`src/rtl/pipe_pkg.sv`:
```
// Shared definitions for the IF->ID pipeline stage: state encoding,
// payload width defaults and the NOP bubble encoding.
package pipe_pkg;

    localparam int PIPE_DATA_W = 19;
    localparam int PIPE_PC_W   = 12;

    // A NOP bubble is an all-zeros payload; replicate this bit to any width.
    localparam logic NOP_BIT = 1'b0;

    typedef enum logic [1:0] {
        ST_EMPTY = 2'd0,   // nothing held
        ST_FULL  = 2'd1,   // main register holds an entry
        ST_SKID  = 2'd2    // main and skid registers both hold entries
    } skid_state_t;

endpackage

```
`src/rtl/pipe_stage_skid_sat_counter.sv`:
```
// Saturating up-counter with synchronous clear; used to count stall cycles.
module sat_counter #(
    parameter int CNT_W = 16
) (
    input  logic             clk,
    input  logic             inc,
    input  logic             clr,
    output logic [CNT_W-1:0] cnt
);

    logic [CNT_W-1:0] r_cnt;
    logic             w_at_max;

    assign w_at_max = &r_cnt;
    assign cnt      = r_cnt;

    // Clear wins; otherwise count up and stick at all-ones.
    always_ff @(posedge clk) begin
        if (clr)
            r_cnt <= '0;
        else if (inc && !w_at_max)
            r_cnt <= r_cnt + 1'b1;
    end

endmodule

```
`src/rtl/pipe_stage_skid.sv`:
```
// IF->ID pipeline register with a one-entry skid buffer. in_ready is a
// registered state decode, so out_ready never reaches in_ready
// combinationally; the skid register absorbs the one entry that can arrive
// in the cycle ID first stalls.
module pipe_stage_skid
    import pipe_pkg::*;
#(
    parameter int DATA_W = PIPE_DATA_W,
    parameter int PC_W   = PIPE_PC_W,
    parameter int CNT_W  = 16
) (
    input  logic              clk,
    input  logic              reset,
    input  logic              flush,
    input  logic              in_valid,
    output logic              in_ready,
    input  logic [DATA_W-1:0] in_inst,
    input  logic [PC_W-1:0]   in_pc,
    output logic              out_valid,
    input  logic              out_ready,
    output logic [DATA_W-1:0] out_inst,
    output logic [PC_W-1:0]   out_pc,
    output logic [CNT_W-1:0]  stall_cnt
);

    localparam logic [DATA_W-1:0] NOP_INST = {DATA_W{NOP_BIT}};
    localparam logic [PC_W-1:0]   NOP_PC   = {PC_W{NOP_BIT}};

    skid_state_t       r_state;
    skid_state_t       w_next;
    logic              r_in_ready;
    logic [DATA_W-1:0] r_main_inst;
    logic [DATA_W-1:0] r_skid_inst;
    logic [PC_W-1:0]   r_main_pc;
    logic [PC_W-1:0]   r_skid_pc;
    logic              w_out_valid;
    logic              w_in_fire;
    logic              w_out_fire;
    logic              w_stall;

    assign w_out_valid = (r_state != ST_EMPTY);
    assign w_in_fire   = in_valid && r_in_ready;
    assign w_out_fire  = w_out_valid && out_ready;
    assign w_stall     = w_out_valid && !out_ready;

    assign in_ready  = r_in_ready;
    assign out_valid = w_out_valid;
    assign out_inst  = w_out_valid ? r_main_inst : NOP_INST;
    assign out_pc    = w_out_valid ? r_main_pc   : NOP_PC;

    // Next-state decode from the two handshakes.
    always_comb begin
        w_next = r_state;
        case (r_state)
            ST_EMPTY: if (w_in_fire) w_next = ST_FULL;
            ST_FULL: begin
                if (w_in_fire && !w_out_fire)      w_next = ST_SKID;
                else if (!w_in_fire && w_out_fire) w_next = ST_EMPTY;
            end
            ST_SKID:  if (w_out_fire) w_next = ST_FULL;
            default:  w_next = ST_EMPTY;
        endcase
    end

    // State register and registered in_ready; reset and flush both empty the stage.
    always_ff @(posedge clk) begin
        if (reset || flush) begin
            r_state    <= ST_EMPTY;
            r_in_ready <= 1'b1;
        end else begin
            r_state    <= w_next;
            r_in_ready <= (w_next != ST_SKID);
        end
    end

    // Payload movement: load main, spill to skid, or promote skid to main.
    always_ff @(posedge clk) begin
        if (reset || flush) begin
            r_main_inst <= NOP_INST;
            r_main_pc   <= NOP_PC;
            r_skid_inst <= NOP_INST;
            r_skid_pc   <= NOP_PC;
        end else begin
            case (r_state)
                ST_EMPTY: begin
                    if (w_in_fire) begin
                        r_main_inst <= in_inst;
                        r_main_pc   <= in_pc;
                    end
                end
                ST_FULL: begin
                    if (w_in_fire && w_out_fire) begin
                        r_main_inst <= in_inst;
                        r_main_pc   <= in_pc;
                    end else if (w_in_fire) begin
                        r_skid_inst <= in_inst;
                        r_skid_pc   <= in_pc;
                    end else if (w_out_fire) begin
                        r_main_inst <= NOP_INST;
                        r_main_pc   <= NOP_PC;
                    end
                end
                ST_SKID: begin
                    if (w_out_fire) begin
                        r_main_inst <= r_skid_inst;
                        r_main_pc   <= r_skid_pc;
                        r_skid_inst <= NOP_INST;
                        r_skid_pc   <= NOP_PC;
                    end
                end
                default: begin
                    r_main_inst <= NOP_INST;
                    r_main_pc   <= NOP_PC;
                end
            endcase
        end
    end

    // Stall counter survives flush; only reset clears it.
    sat_counter #(.CNT_W(CNT_W)) u_stall_cnt (
        .clk (clk),
        .inc (w_stall),
        .clr (reset),
        .cnt (stall_cnt)
    );

endmodule

```
`config.mk`:
```
export PLATFORM = ihp-sg13g2
export DESIGN_NAME = pipe_stage_skid
export DESIGN_NICKNAME = d
export VERILOG_FILES = /design/src/rtl/pipe_pkg.sv /design/src/rtl/pipe_stage_skid_sat_counter.sv /design/src/rtl/pipe_stage_skid.sv
export SDC_FILE = /design/constraint.sdc
export NUM_CORES = 1
export LEC_CHECK = 0
export ABC_AREA = 1
export BUFFER_PORTS_ARGS = -buffer_cell sg13g2_buf_4
export CAP_MARGIN = 20
export CORE_MARGIN = 24
export CORE_UTILIZATION = 40
export CTS_CLUSTER_SIZE = 4
export DETAILED_ROUTE_END_ITERATION = 8
export PLACE_DENSITY = 0.69
export SLEW_MARGIN = 25
export SYNTH_ARGS = -nofsm -noshare
export SYNTH_HDL_FRONTEND = slang
export SYNTH_SLANG_ARGS = --single-unit
```
`constraint.sdc`:
```
create_clock -name clk -period 1.3 [get_ports clk]
set_input_delay 0.195 -clock clk [delete_from_list [all_inputs] [get_ports clk]]
set_output_delay 0.195 -clock clk [all_outputs]
set_load 0.005 [all_outputs]
```
==> PnR_summary.wiki, run 1 <==
{| class="wikitable"
! Metric !! Value
|-
| Maximum level of the CTS H-tree || 4
|-
| Largest stage delay on the critical path || 190 ps
|-
| Instance count of the mapped netlist || 448
|-
| Initial detailed-routing violation count || 194
|-
| Final setup vio count || 16
|-
| Fmax achieved || 655 MHz
|-
| Number of buffers created by CTS || 17
|-
| Initial core utilization || 0.416
|-
| Pin count of the biggest net entering global routing || 17
|-
| Routed wire per std cell || 22.3 µm
|-
| Clock edge transition at the registers on the reported setup and hold paths || 40 ps
|-
| Minimum setup slack in the final design || -227 ps
|-
| All-Layer GR Usage || 0.0640
|-
| Pre-CTS setup slack || -118 ps
|-
| WL Metal3 || 6640 µm
|-
| Post-Layout Cell Count || 699
|-
| Crit path capture type || register
|-
| Highest-count cells in the layout ignoring fill and taps || sg13g2_buf_4 (92), sg13g2_tiehi (81), sg13g2_dfrbpq_1 (76), sg13g2_nor2_1 (74)
|-
| Via density per instance || 5.15
|-
| Syn_area_per_cell || 15.9 µm²
|-
| Biggest area consumer among synthesized cells || sg13g2_dfrbpq_1
|-
| Maximum Capacitance Violations || 0
|-
| Total wire length after detailed routing || 15,600 µm
|-
| Total half-perimeter wirelength after legalization and detailed placement || 11,900 µm
|-
| Global-route congestion overflow total || 0
|-
| Number of cells traversed by the worst register-to-register path || 13
|-
| Commonest non-fill, non-tap cell in the layout || sg13g2_buf_4
|-
| N_diodes || 0
|-
| Wire length of the first global-routing pass || 24,300 µm
|-
| Category of the critical setup timing path || register to register
|-
| Die X-Extent || 182 µm
|-
| Count of state elements after synthesis || 81
|-
| I/O pins || 85
|-
| Synth cell types || 23
|-
| Cell types occupying the most area after synthesis || sg13g2_dfrbpq_1 (56%), sg13g2_nor2_1 (7.9%), sg13g2_a221oi_1 (6.3%)
|-
| Slew margin rel. || 0.921
|-
| Placed Instances || 649
|-
| Violations in the final reports || max-fanout violations, negative setup slack
|-
| TritonCTS clock tree || done
|-
| Std cell rows || 34
|-
| Fraction of layout cells with a size suffix above 1 || 0.223
|-
| Worst-Skew Late Latency || 330 ps
|-
| Final Instance Area || 10000 µm²
|-
| Min-Delay Path Depth || 3
|-
| Count of hold buffers inserted by post-cts repair || 0
|-
| Post-synth top area share || 0.557
|-
| Count of synthesis-stage warnings from yosys || 1
|-
| Fin crit share || 1.17
|-
| Slew @ Worst Pin || 198 ps
|-
| Via count || 3,597
|-
| Number of hold violations in the final report || 0
|-
| Class of the tightest hold or removal check || primary input to register
|-
| Top routing layer in use || Metal4
|-
| Post-synthesis cell area || 7130 µm²
|-
| Largest fanout of any net on the critical path || 3
|-
| Number of remaining DRC errors || 0
|-
| Power density normalized to cell area || 545 nW/µm²
|-
| Number of antenna violations at the first check in global routing || 0
|-
| Area added between synthesis and finish || 40.2%
|-
| Clock tree sinks || 81
|-
| Final setup skew || 5.25 ps
|-
| Port-buffer cells || 84
|-
| Vias in the first global route || 3,748
|-
| CP most frequent cell || sg13g2_nor3_2
|-
| Worst VDD drop || 7.63 mV
|-
| Number of search-and-repair iterations in the first detailed-routing pass || 4
|-
| Worst endpoint required time || 1500 ps
|-
| Antenna Violating Nets Remaining || 0
|-
| Number of tap cells added at floorplan || 0
|-
| Post-Place Cell Area || 9230 µm²
|-
| Metal4 Routed Length || 337 µm
|-
| Number of nets in the layout || 722
|-
| Final count of pins violating max slew || 0
|-
| Cell at the root of the clock tree || sg13g2_buf_4
|-
| Status || finished, violations left
|-
| Fin crit period || 1530 ps
|-
| Final hold slack || 55.0 ps
|-
| Highest-delay cell along the critical path || sg13g2_dfrbpq_2
|-
| Endpoint arrival time on the critical path || 1730 ps
|-
| Floorplan core area || 17,100 µm²
|-
| Summed negative setup slack over all endpoints || -3210 ps
|-
| Gpl congestion || 0.511
|-
| Die outline area || 32,900 µm²
|-
| RSZ-0062 raised after global routing || true
|-
| Pins over their fanout limit || 1
|-
| Wl on Metal2 || 8610 µm
|-
| CP cell instances || nand2_2, nor3_2, nand4_1, buf_2, nor3_2, nand3_1, nor3_2, nand3_1, buf_4, nand2_2, buf_1, nand2_1, a21oi_1
|-
| Lkg Pwr || 495 nW
|-
| Die Span Y || 182 µm
|-
| Post-synthesis sequential area ratio || 0.557
|-
| Bufs on Longest Clock Path || 2
|-
| Kind of start point of the critical path || register
|}
## worst max-delay path, delay by kind of cell, from the launching register on
kind | cells | cell delay [ps]
simple gates | 9 | 840
buf+inv | 3 | 290
compound gates | 1 | 80
flops | 1 | 190
## worst paths after layout
check / endpoint / start / slack, ps
worst max-delay path: u_stall_cnt.cnt[10] / u_stall_cnt.cnt[1] / -230
worst min-delay path: r_main_inst[11] / in_inst[11] / 50
worst max register to register: u_stall_cnt.cnt[10] / u_stall_cnt.cnt[1] / -230
worst min register to register: r_main_pc[5] / r_main_pc[5] / 310
## power breakdown
group / total (mW) / switching, mW / internal (mW)
logic: 0.365 / 0.203 / 0.161
clock network: 1.64 / 0.680 / 0.961
registers: 3.45 / 0.0103 / 3.44
## synth_stat cells
cell and n:
sg13g2_nand2_2 2, sg13g2_nor3_1 2, sg13g2_a21oi_1 49, sg13g2_nand4_1 1
sg13g2_inv_2 1, sg13g2_nand3_1 12, sg13g2_buf_1 29, sg13g2_nand2b_1 1
sg13g2_dfrbpq_1 81, sg13g2_inv_1 51, sg13g2_a221oi_1 31, sg13g2_nand2_1 58
sg13g2_xnor2_1 4, sg13g2_a21o_1 1, sg13g2_o21ai_1 2, sg13g2_and2_1 1
sg13g2_nor2_1 78, sg13g2_nor2b_1 4, sg13g2_a22oi_1 32, sg13g2_buf_8 2
sg13g2_nor3_2 3, sg13g2_buf_4 2, sg13g2_tiehi 1
## cell families (layout without fill, tap and decap cells)
group,Yosys count,after routing,share of synthesized area
other cells,1,81,0.00102
simple gates,162,162,0.175
xor+xnor,4,4,0.00815
flops,81,81,0.557
compound gates,115,115,0.179
buf+inv,85,256,0.0802
## metrics by stage
step	power (mW)	utilization
after floorplan	3.65	-
after global placement	3.81	0.538
after detailed placement	3.82	0.538
after CTS	5.48	0.574
after global routing	5.65	0.583
final	5.45	0.583
## registers in the layout (all words and copies together) (netlist names)
signal           cells
r_skid_pc           12
r_state              2
r_main_inst         19
in_ready             1
r_skid_inst         19
r_main_pc           12
u_stall_cnt.cnt     16
## per-layer routing
metal   global-route usage  vias up
Metal1                   -     1987
Metal2               0.162     1557
Metal5                   0        -
Metal3               0.100       53
Metal4            0.000405        0
## timing repair
| item | 4_1_cts | 5_1_grt |
|---|---|---|
| pin swaps | 2 | 8 |
| setup buffers | 9 | 11 |
| gates resized for setup | 19 | 20 |
| setup endpoints to repair | 60 | 87 |
## layout make-up
| class | instances | area, µm² |
|---|---|---|
| clock buffer | 17 | 392 |
| clock inverter | 15 | 81.6 |
| tie | 81 | 588 |
| timing repair buffer | 172 | 2010 |
| multi-input combinational | 281 | 2650 |
| fill | 973 | 7150 |
| sequential | 81 | 3980 |
| inverter | 52 | 294 |
(Power assumes the default switching activity.)
==> run 2, diff against run 1 <==
Settings changed: CAP_MARGIN 20 to 5, PLACE_DENSITY 0.69 to 0.68, SYNTH_HIERARCHICAL set to 1.
==> run 2 against run 1 <==
Net effect:
- the run still ends with max-fanout violations, negative setup slack unresolved
- combinational power grew 6.8%
- power up 20%
- final cell count grew 18%
==> PnR_summary.wiki, run 2 <==
{| class="wikitable"
! Metric !! Value
|-
| Post-synth top area share || 0.493 (was 0.557)
|-
| Wl on Metal2 || 9610 µm (was 8610 µm)
|-
| Layout fillers || 1,073 (was 973)
|-
| Minimum setup slack in the final design || -163 ps (was -227 ps)
|-
| Vias in the first global route || 4,288 (was 3,748)
|-
| Via density per instance || 5.03 (was 5.15)
|-
| Final hold slack || 33.2 ps (was 55.0 ps)
|-
| Via count || 4,156 (was 3,597)
|-
| Lkg Pwr || 573 nW (was 495 nW)
|-
| I/O pins || 85 (unchanged)
|-
| Category of the critical setup timing path || register to register (unchanged)
|-
| Maximum level of the CTS H-tree || 4 (unchanged)
|-
| Initial detailed-routing violation count || 198 (was 194)
|-
| Number of buffers created by CTS || 17 (unchanged)
|-
| Floorplan core area || 19,300 µm² (was 17,100 µm²)
|-
| Highest-count cells in the layout ignoring fill and taps || sg13g2_nand2_1 (174), sg13g2_buf_4 (87), sg13g2_tiehi (81), sg13g2_dfrbpq_1 (77), sg13g2_a21oi_1 (69) (was sg13g2_buf_4 (92), sg13g2_tiehi (81), sg13g2_dfrbpq_1 (76), sg13g2_nor2_1 (74))
|-
| Crit path capture type || register (unchanged)
|-
| Final count of pins violating max slew || 0 (unchanged)
|-
| Fin crit share || 1.13 (was 1.17)
|-
| Share of power burned in registers || 0.527 (was 0.632)
|-
| Count of state elements after synthesis || 81 (unchanged)
|-
| Fraction of layout cells with a size suffix above 1 || 0.198 (was 0.223)
|-
| Number of remaining DRC errors || 0 (unchanged)
|-
| Part of the power in combinational logic || 0.059 (was 0.067)
|-
| Clock edge transition at the registers on the reported setup and hold paths || 30 ps (was 40 ps)
|-
| Post-Place Cell Area || 10,000 µm² (was 9230 µm²)
|-
| Post-Layout Cell Count || 827 (was 699)
|-
| Cell types occupying the most area after synthesis || sg13g2_dfrbpq_1 (49%), sg13g2_nand2_1 (16%), sg13g2_a21oi_1 (8.7%) (was sg13g2_dfrbpq_1 (56%), sg13g2_nor2_1 (7.9%), sg13g2_a221oi_1 (6.3%))
|-
| Slew margin rel. || 0.886 (was 0.921)
|-
| Die Span Y || 190 µm (was 182 µm)
|-
| N_diodes || 0 (unchanged)
|-
| Port-buffer cells || 84 (unchanged)
|-
| Final setup skew || 4.23 ps (was 5.25 ps)
|-
| Highest-delay cell along the critical path || sg13g2_dfrbpq_2 (unchanged)
|-
| Std cell rows || 36 (was 34)
|-
| Wire length of the first global-routing pass || 27,300 µm (was 24,300 µm)
|-
| Cell at the root of the clock tree || sg13g2_buf_8 (was sg13g2_buf_4)
|-
| Instance count of the mapped netlist || 577 (was 448)
|-
| Most repeated cell in the gate-level netlist after synthesis || sg13g2_nand2_1 (was sg13g2_dfrbpq_1)
|-
| Final setup vio count || 16 (unchanged)
|-
| Gpl congestion || 0.524 (was 0.511)
|-
| CP cell instances || nand2_2, nor3_2, nand4_1, buf_2, nor3_2, nand3_1, nor3_2, nand3_1, buf_4, buf_2, nand3_1, nand2_1, nor2_2 (was nand2_2, nor3_2, nand4_1, buf_2, nor3_2, nand3_1, nor3_2, nand3_1, buf_4, nand2_2, buf_1, nand2_1, a21oi_1)
|-
| Slew @ Worst Pin || 286 ps (was 198 ps)
|-
| Total half-perimeter wirelength after legalization and detailed placement || 13,600 µm (was 11,900 µm)
|-
| Cell types with the highest counts after synthesis || sg13g2_nand2_1 (182), sg13g2_dfrbpq_1 (81), sg13g2_a21oi_1 (77), sg13g2_inv_1 (49), sg13g2_nand3_1 (46) (was sg13g2_dfrbpq_1 (81), sg13g2_nor2_1 (78), sg13g2_nand2_1 (58), sg13g2_inv_1 (51), sg13g2_a21oi_1 (49))
|-
| Antenna Violating Nets Remaining || 0 (unchanged)
|-
| Pins over their fanout limit || 1 (unchanged)
|-
| Die outline area || 36,000 µm² (was 32,900 µm²)
|-
| Bufs on Longest Clock Path || 2 (unchanged)
|-
| Endpoint arrival time on the critical path || 1640 ps (was 1730 ps)
|-
| TritonCTS clock tree || done (unchanged)
|-
| Multi-input logic area || 3450 µm² (was 2650 µm²)
|-
| Sequential standard cell area || 3980 µm² (about the same)
|-
| Number of nets in the layout || 850 (was 722)
|-
| Sw power || 1.08 mW (was 0.894 mW)
|-
| Violations in the final reports || max-fanout violations, negative setup slack (unchanged)
|-
| Fin crit period || 1460 ps (was 1530 ps)
|-
| Share of the core filled with cells || 0.578 (was 0.583)
|-
| Number of tap cells added at floorplan || 0 (unchanged)
|-
| Largest fanout of any net on the critical path || 6 (was 3)
|-
| Clk pwr share || 0.413 (was 0.301)
|-
| Number of hold violations in the final report || 0 (unchanged)
|-
| Pre-CTS setup slack || -141 ps (was -118 ps)
|-
| Die X-Extent || 190 µm (was 182 µm)
|-
| Placed Instances || 779 (was 649)
|-
| WL Metal3 || 7270 µm (was 6640 µm)
|-
| Worst endpoint required time || 1480 ps (was 1500 ps)
|-
| Primary flip-flop cell chosen by synthesis mapping || sg13g2_dfrbpq_1 (unchanged)
|-
| Global-route congestion overflow total || 0 (unchanged)
|-
| Switch share || 0.164 (about the same)
|-
| RSZ-0062 raised after global routing || true (unchanged)
|-
| Worst VDD drop || 12.7 mV (was 7.63 mV)
|-
| Internal power consumption || 5.48 mW (was 4.56 mW)
|-
| Post-synthesis sequential area ratio || 0.493 (was 0.557)
|-
| Metal4 Routed Length || 273 µm (was 337 µm)
|-
| All-Layer GR Usage || 0.0652 (was 0.0640)
|-
| Synth cell types || 25 (was 23)
|-
| Number of search-and-repair iterations in the first detailed-routing pass || 4 (unchanged)
|-
| Power density normalized to cell area || 588 nW/µm² (was 545 nW/µm²)
|-
| Kind of start point of the critical path || register (unchanged)
|-
| Count of synthesis-stage warnings from yosys || 4 (was 1)
|-
| Area added between synthesis and finish || 38.5% (was 40.2%)
|-
| Post-synthesis cell area || 8050 µm² (was 7130 µm²)
|-
| Initial core utilization || 0.418 (was 0.416)
|-
| Number of antenna violations at the first check in global routing || 0 (unchanged)
|-
| Pin count of the biggest net entering global routing || 17 (unchanged)
|-
| Total wire length after detailed routing || 17,200 µm (was 15,600 µm)
|-
| Worst-Skew Late Latency || 290 ps (was 330 ps)
|-
| Final Instance Area || 11,100 µm² (was 10000 µm²)
|-
| Biggest area consumer among synthesized cells || sg13g2_dfrbpq_1 (unchanged)
|-
| Class of the tightest hold or removal check || primary input to register (unchanged)
|-
| Routed wire per std cell || 20.7 µm (was 22.3 µm)
|-
| Largest stage delay on the critical path || 190 ps (about the same)
|-
| Maximum Capacitance Violations || 0 (unchanged)
|-
| Count of hold buffers inserted by post-cts repair || 0 (unchanged)
|-
| Commonest non-fill, non-tap cell in the layout || sg13g2_nand2_1 (was sg13g2_buf_4)
|-
| Syn_area_per_cell || 13.9 µm² (was 15.9 µm²)
|-
| Fmax achieved || 683 MHz (was 655 MHz)
|-
| Status || finished, violations left (unchanged)
|-
| Clock tree sinks || 81 (unchanged)
|}
==> run 2: changes by cell type after synthesis, sizes merged, moves of 31 or more <==
cell and change:
nand3 +34, a221oi -31, a22oi -31, nor2 -34, nor2b +31, nand2 +124
==> run 2: critical path: cells and delay by family (launching register included) <==
family | cells | cell delay (ps)
flip-flops | 1 | 190
AND/OR/NAND/NOR | 10 | 830
buffers and inverters | 3 | 310
==> run 2: what timing repair did <==
item	4_1_cts	5_1_grt
resized for setup	17	20
pin swaps	2	4
setup endpoints to repair	32	32
setup buffers	9	7
==> run 2: power groups by stage <==
stage | clock (mW) | sequential, mW | combinational (mW)
2_1_floorplan | 0 | 3.48 | 0.214
3_3_place_gp | 0 | 3.48 | 0.363
3_5_place_dp | 0 | 3.48 | 0.367
4_1_cts | 2.77 | 3.45 | 0.378
5_1_grt | 2.88 | 3.46 | 0.444
6_report | 2.71 | 3.45 | 0.390
==> run 2: layer usage <==
layer / global-route usage / part of all wire / up-vias
Metal5: 0 / 0.000058 / -
Metal3: 0.0985 / 0.42 / 64
Metal1: - / - / 2283
Metal2: 0.169 / 0.56 / 1807
Metal4: 0.000984 / 0.016 / 2
==> run 2: path summary, 6_finish.rpt <==
path | from | endpoint | slack (ps) | depth (start not counted)
min | reset | u_stall_cnt/cnt[15] | 30 | 2
max | u_stall_cnt/cnt[1] | u_stall_cnt/cnt[4] | -160 | 13
min reg2reg | r_skid_inst[11] | r_skid_inst[11] | 300 | 2
max reg2reg | u_stall_cnt/cnt[1] | u_stall_cnt/cnt[4] | -160 | 13
==> run 2: per-stage QoR <==
stage / power, mW / TNS (ps)
5_1_grt: 6.78 / -3650
3_5_place_dp: 3.85 / -1630
6_report: 6.55 / -2010
4_1_cts: 6.60 / -1380
3_3_place_gp: 3.85 / -133
2_1_floorplan: 3.70 / -1100
==> run 2: cell type report <==
type,count,share of cell area
flip-flops and latches,81,0.357
clock buffers,17,0.0672
multi-input cells,406,0.309
clock inverters,15,0.00733
tie cells,81,0.0527
inverters,53,0.0269
repair buffers,174,0.180
==> run 2: kinds of logic after synthesis <==
| kind of cell | after synthesis | synth area share |
|---|---|---|
| other | 2 | 0.00180 |
| flip-flops | 81 | 0.493 |
| buffers and inverters | 88 | 0.0884 |
| AND/OR/NAND/NOR | 321 | 0.316 |
| XOR/XNOR | 6 | 0.0108 |
| AO/OA/AOI/OAI | 79 | 0.0899 |
==> run 3, diff against run 2 <==
Settings changed: SKIP_CTS_REPAIR_TIMING set to 1.
==> run 3 against run 2 <==
Net effect:
- the run still ends with max-fanout violations, negative setup slack unresolved
- wire length fell by 1.1%
- final area fell by 0.83%
- non-clock buffer count fell by 7
- setup slack got worse by 13 ps
- largest power group unchanged
- highest routed layer is now Metal4
==> PnR_summary.wiki, run 3 (synthesis gave the netlist of run 2 again) <==
{| class="wikitable"
! Metric !! Value
|-
| Status || finished, violations left (unchanged)
|-
| Violations in the final reports || max-fanout violations, negative setup slack (unchanged)
|-
| Pre-CTS setup slack || -141 ps (unchanged)
|-
| Number of nets in the layout || 843 (was 850)
|-
| Worst endpoint required time || 1480 ps (about the same)
|-
| RSZ-0062 raised after global routing || true (unchanged)
|-
| Share of the core filled with cells || 0.574 (was 0.578)
|-
| Final count of pins violating max slew || 0 (unchanged)
|-
| Number of search-and-repair iterations in the first detailed-routing pass || 4 (unchanged)
|-
| Crit path capture type || register (unchanged)
|-
| Routed wire per std cell || 20.7 µm (about the same)
|-
| Kind of start point of the critical path || register (unchanged)
|-
| Class of the tightest hold or removal check || primary input to register (unchanged)
|-
| Slew @ Worst Pin || 285 ps (was 286 ps)
|-
| Antenna Violating Nets Remaining || 0 (unchanged)
|-
| Largest fanout of any net on the critical path || 6 (unchanged)
|-
| Number of antenna violations at the first check in global routing || 0 (unchanged)
|-
| Number of tap cells added at floorplan || 0 (unchanged)
|-
| Fmax achieved || 677 MHz (was 683 MHz)
|-
| Fin crit share || 1.14 (was 1.13)
|-
| Vias in the first global route || 4,243 (was 4,288)
|-
| Initial detailed-routing violation count || 178 (was 198)
|-
| Highest-count cells in the layout ignoring fill and taps || sg13g2_nand2_1 (175), sg13g2_buf_4 (87), sg13g2_tiehi (81), sg13g2_dfrbpq_1 (77), sg13g2_a21oi_1 (76) (was sg13g2_nand2_1 (174), sg13g2_buf_4 (87), sg13g2_tiehi (81), sg13g2_dfrbpq_1 (77), sg13g2_a21oi_1 (69))
|-
| Die Span Y || 190 µm (unchanged)
|-
| Bufs on Longest Clock Path || 2 (unchanged)
|-
| Die outline area || 36,000 µm² (unchanged)
|-
| Multi-input logic area || 3390 µm² (was 3450 µm²)
|-
| Maximum level of the CTS H-tree || 4 (unchanged)
|-
| Endpoint arrival time on the critical path || 1650 ps (was 1640 ps)
|-
| Maximum Capacitance Violations || 0 (unchanged)
|-
| I/O pins || 85 (unchanged)
|-
| Lkg Pwr || 577 nW (was 573 nW)
|-
| Cell at the root of the clock tree || sg13g2_buf_8 (unchanged)
|-
| Floorplan core area || 19,300 µm² (unchanged)
|-
| Area added between synthesis and finish || 37.3% (was 38.5%)
|-
| Wire length of the first global-routing pass || 27,000 µm (was 27,300 µm)
|-
| Final setup skew || 3.97 ps (was 4.23 ps)
|-
| Port-buffer cells || 84 (unchanged)
|-
| Fraction of layout cells with a size suffix above 1 || 0.185 (was 0.198)
|-
| Minimum setup slack in the final design || -176 ps (was -163 ps)
|-
| All-Layer GR Usage || 0.0645 (was 0.0652)
|-
| Total wire length after detailed routing || 17,000 µm (was 17,200 µm)
|-
| TritonCTS clock tree || done (unchanged)
|-
| Number of buffers created by CTS || 17 (unchanged)
|-
| Power density normalized to cell area || 592 nW/µm² (was 588 nW/µm²)
|-
| Number of cells traversed by the worst register-to-register path || 13 (unchanged)
|-
| Number of hold violations in the final report || 0 (unchanged)
|-
| Worst VDD drop || 12.7 mV (about the same)
|-
| Sequential standard cell area || 3980 µm² (unchanged)
|-
| Worst-Skew Late Latency || 290 ps (about the same)
|-
| Layout fillers || 1,086 (was 1,073)
|-
| Min-Delay Path Depth || 2 (unchanged)
|-
| Std cell rows || 36 (unchanged)
|-
| Clock tree sinks || 81 (unchanged)
|-
| Pin count of the biggest net entering global routing || 17 (unchanged)
|-
| Final setup vio count || 16 (unchanged)
|-
| Fin crit period || 1480 ps (was 1460 ps)
|-
| Commonest non-fill, non-tap cell in the layout || sg13g2_nand2_1 (unchanged)
|-
| Gpl congestion || 0.524 (unchanged)
|-
| Initial core utilization || 0.418 (unchanged)
|-
| Summed negative setup slack over all endpoints || -2250 ps (was -2010 ps)
|-
| Via density per instance || 5.05 (was 5.03)
|-
| Pins over their fanout limit || 1 (unchanged)
|-
| Category of the critical setup timing path || register to register (unchanged)
|-
| Total half-perimeter wirelength after legalization and detailed placement || 13,600 µm (unchanged)
|-
| Post-Layout Cell Count || 820 (was 827)
|-
| Placed Instances || 779 (unchanged)
|-
| Via count || 4,140 (was 4,156)
|-
| Number of remaining DRC errors || 0 (unchanged)
|-
| Slew margin rel. || 0.886 (about the same)
|-
| N_diodes || 0 (unchanged)
|-
| Global-route congestion overflow total || 0 (unchanged)
|-
| Die X-Extent || 190 µm (unchanged)
|-
| Clock edge transition at the registers on the reported setup and hold paths || 30 ps (about the same)
|}
-- run 3: final timing paths --
check | from | endpoint | slack, ps
setup / recovery | u_stall_cnt/cnt[1] | u_stall_cnt/cnt[4] | -180
hold / removal | reset | u_stall_cnt/cnt[15] | 40
setup reg to reg | u_stall_cnt/cnt[1] | u_stall_cnt/cnt[4] | -180
hold reg to reg | r_skid_inst[11] | r_skid_inst[11] | 300
-- run 3: area by class of cell --
class | instances | area share
clock buffers | 17 | 0.0678
clock inverters | 15 | 0.00739
inverters | 53 | 0.0271
multi-input cells | 406 | 0.307
flip-flops and latches | 81 | 0.360
tie cells | 81 | 0.0532
repair buffers | 167 | 0.178
-- run 3: stage by stage --
step / instance area, µm² / hold slack (ps) / total power, mW
final: 11100 / 44.1 / 6.55
after global routing: 11100 / 15.7 / 6.78
after CTS: 10900 / 23.1 / 6.59
after detailed placement: 10000 / 295 / 3.85
after global placement: 10000 / 289 / 3.85
after floorplan: 8630 / 281 / 3.70
-- run 3: where the power goes --
part / internal [mW] / switching (mW) / total, mW
registers: 3.44 / 0.0109 / 3.45
logic: 0.161 / 0.226 / 0.387
clock network: 1.87 / 0.833 / 2.71
-- run 3: metal layers --
layer,GRT usage,share of wire,routed length [µm],up-vias
Metal4,0.000984,0.022,376,0
Metal3,0.0978,0.43,7230,74
Metal2,0.167,0.55,9360,1798
Metal1,-,-,-,2268
Metal5,0,0,0,-
-- run 3: critical path, cell delays in order, from the launching register on --
cell and delay, ps:
sg13g2_dfrbpq_2 190, sg13g2_nand2_2 60, sg13g2_nor3_2 90, sg13g2_nand4_1 100, sg13g2_buf_2 110, sg13g2_nor3_2 80, sg13g2_nand3_1 130, sg13g2_nor3_2 110
sg13g2_nand3_1 110, sg13g2_buf_4 110, sg13g2_buf_2 100, sg13g2_nand3_1 50, sg13g2_nand2_1 80, sg13g2_nor2_2 50
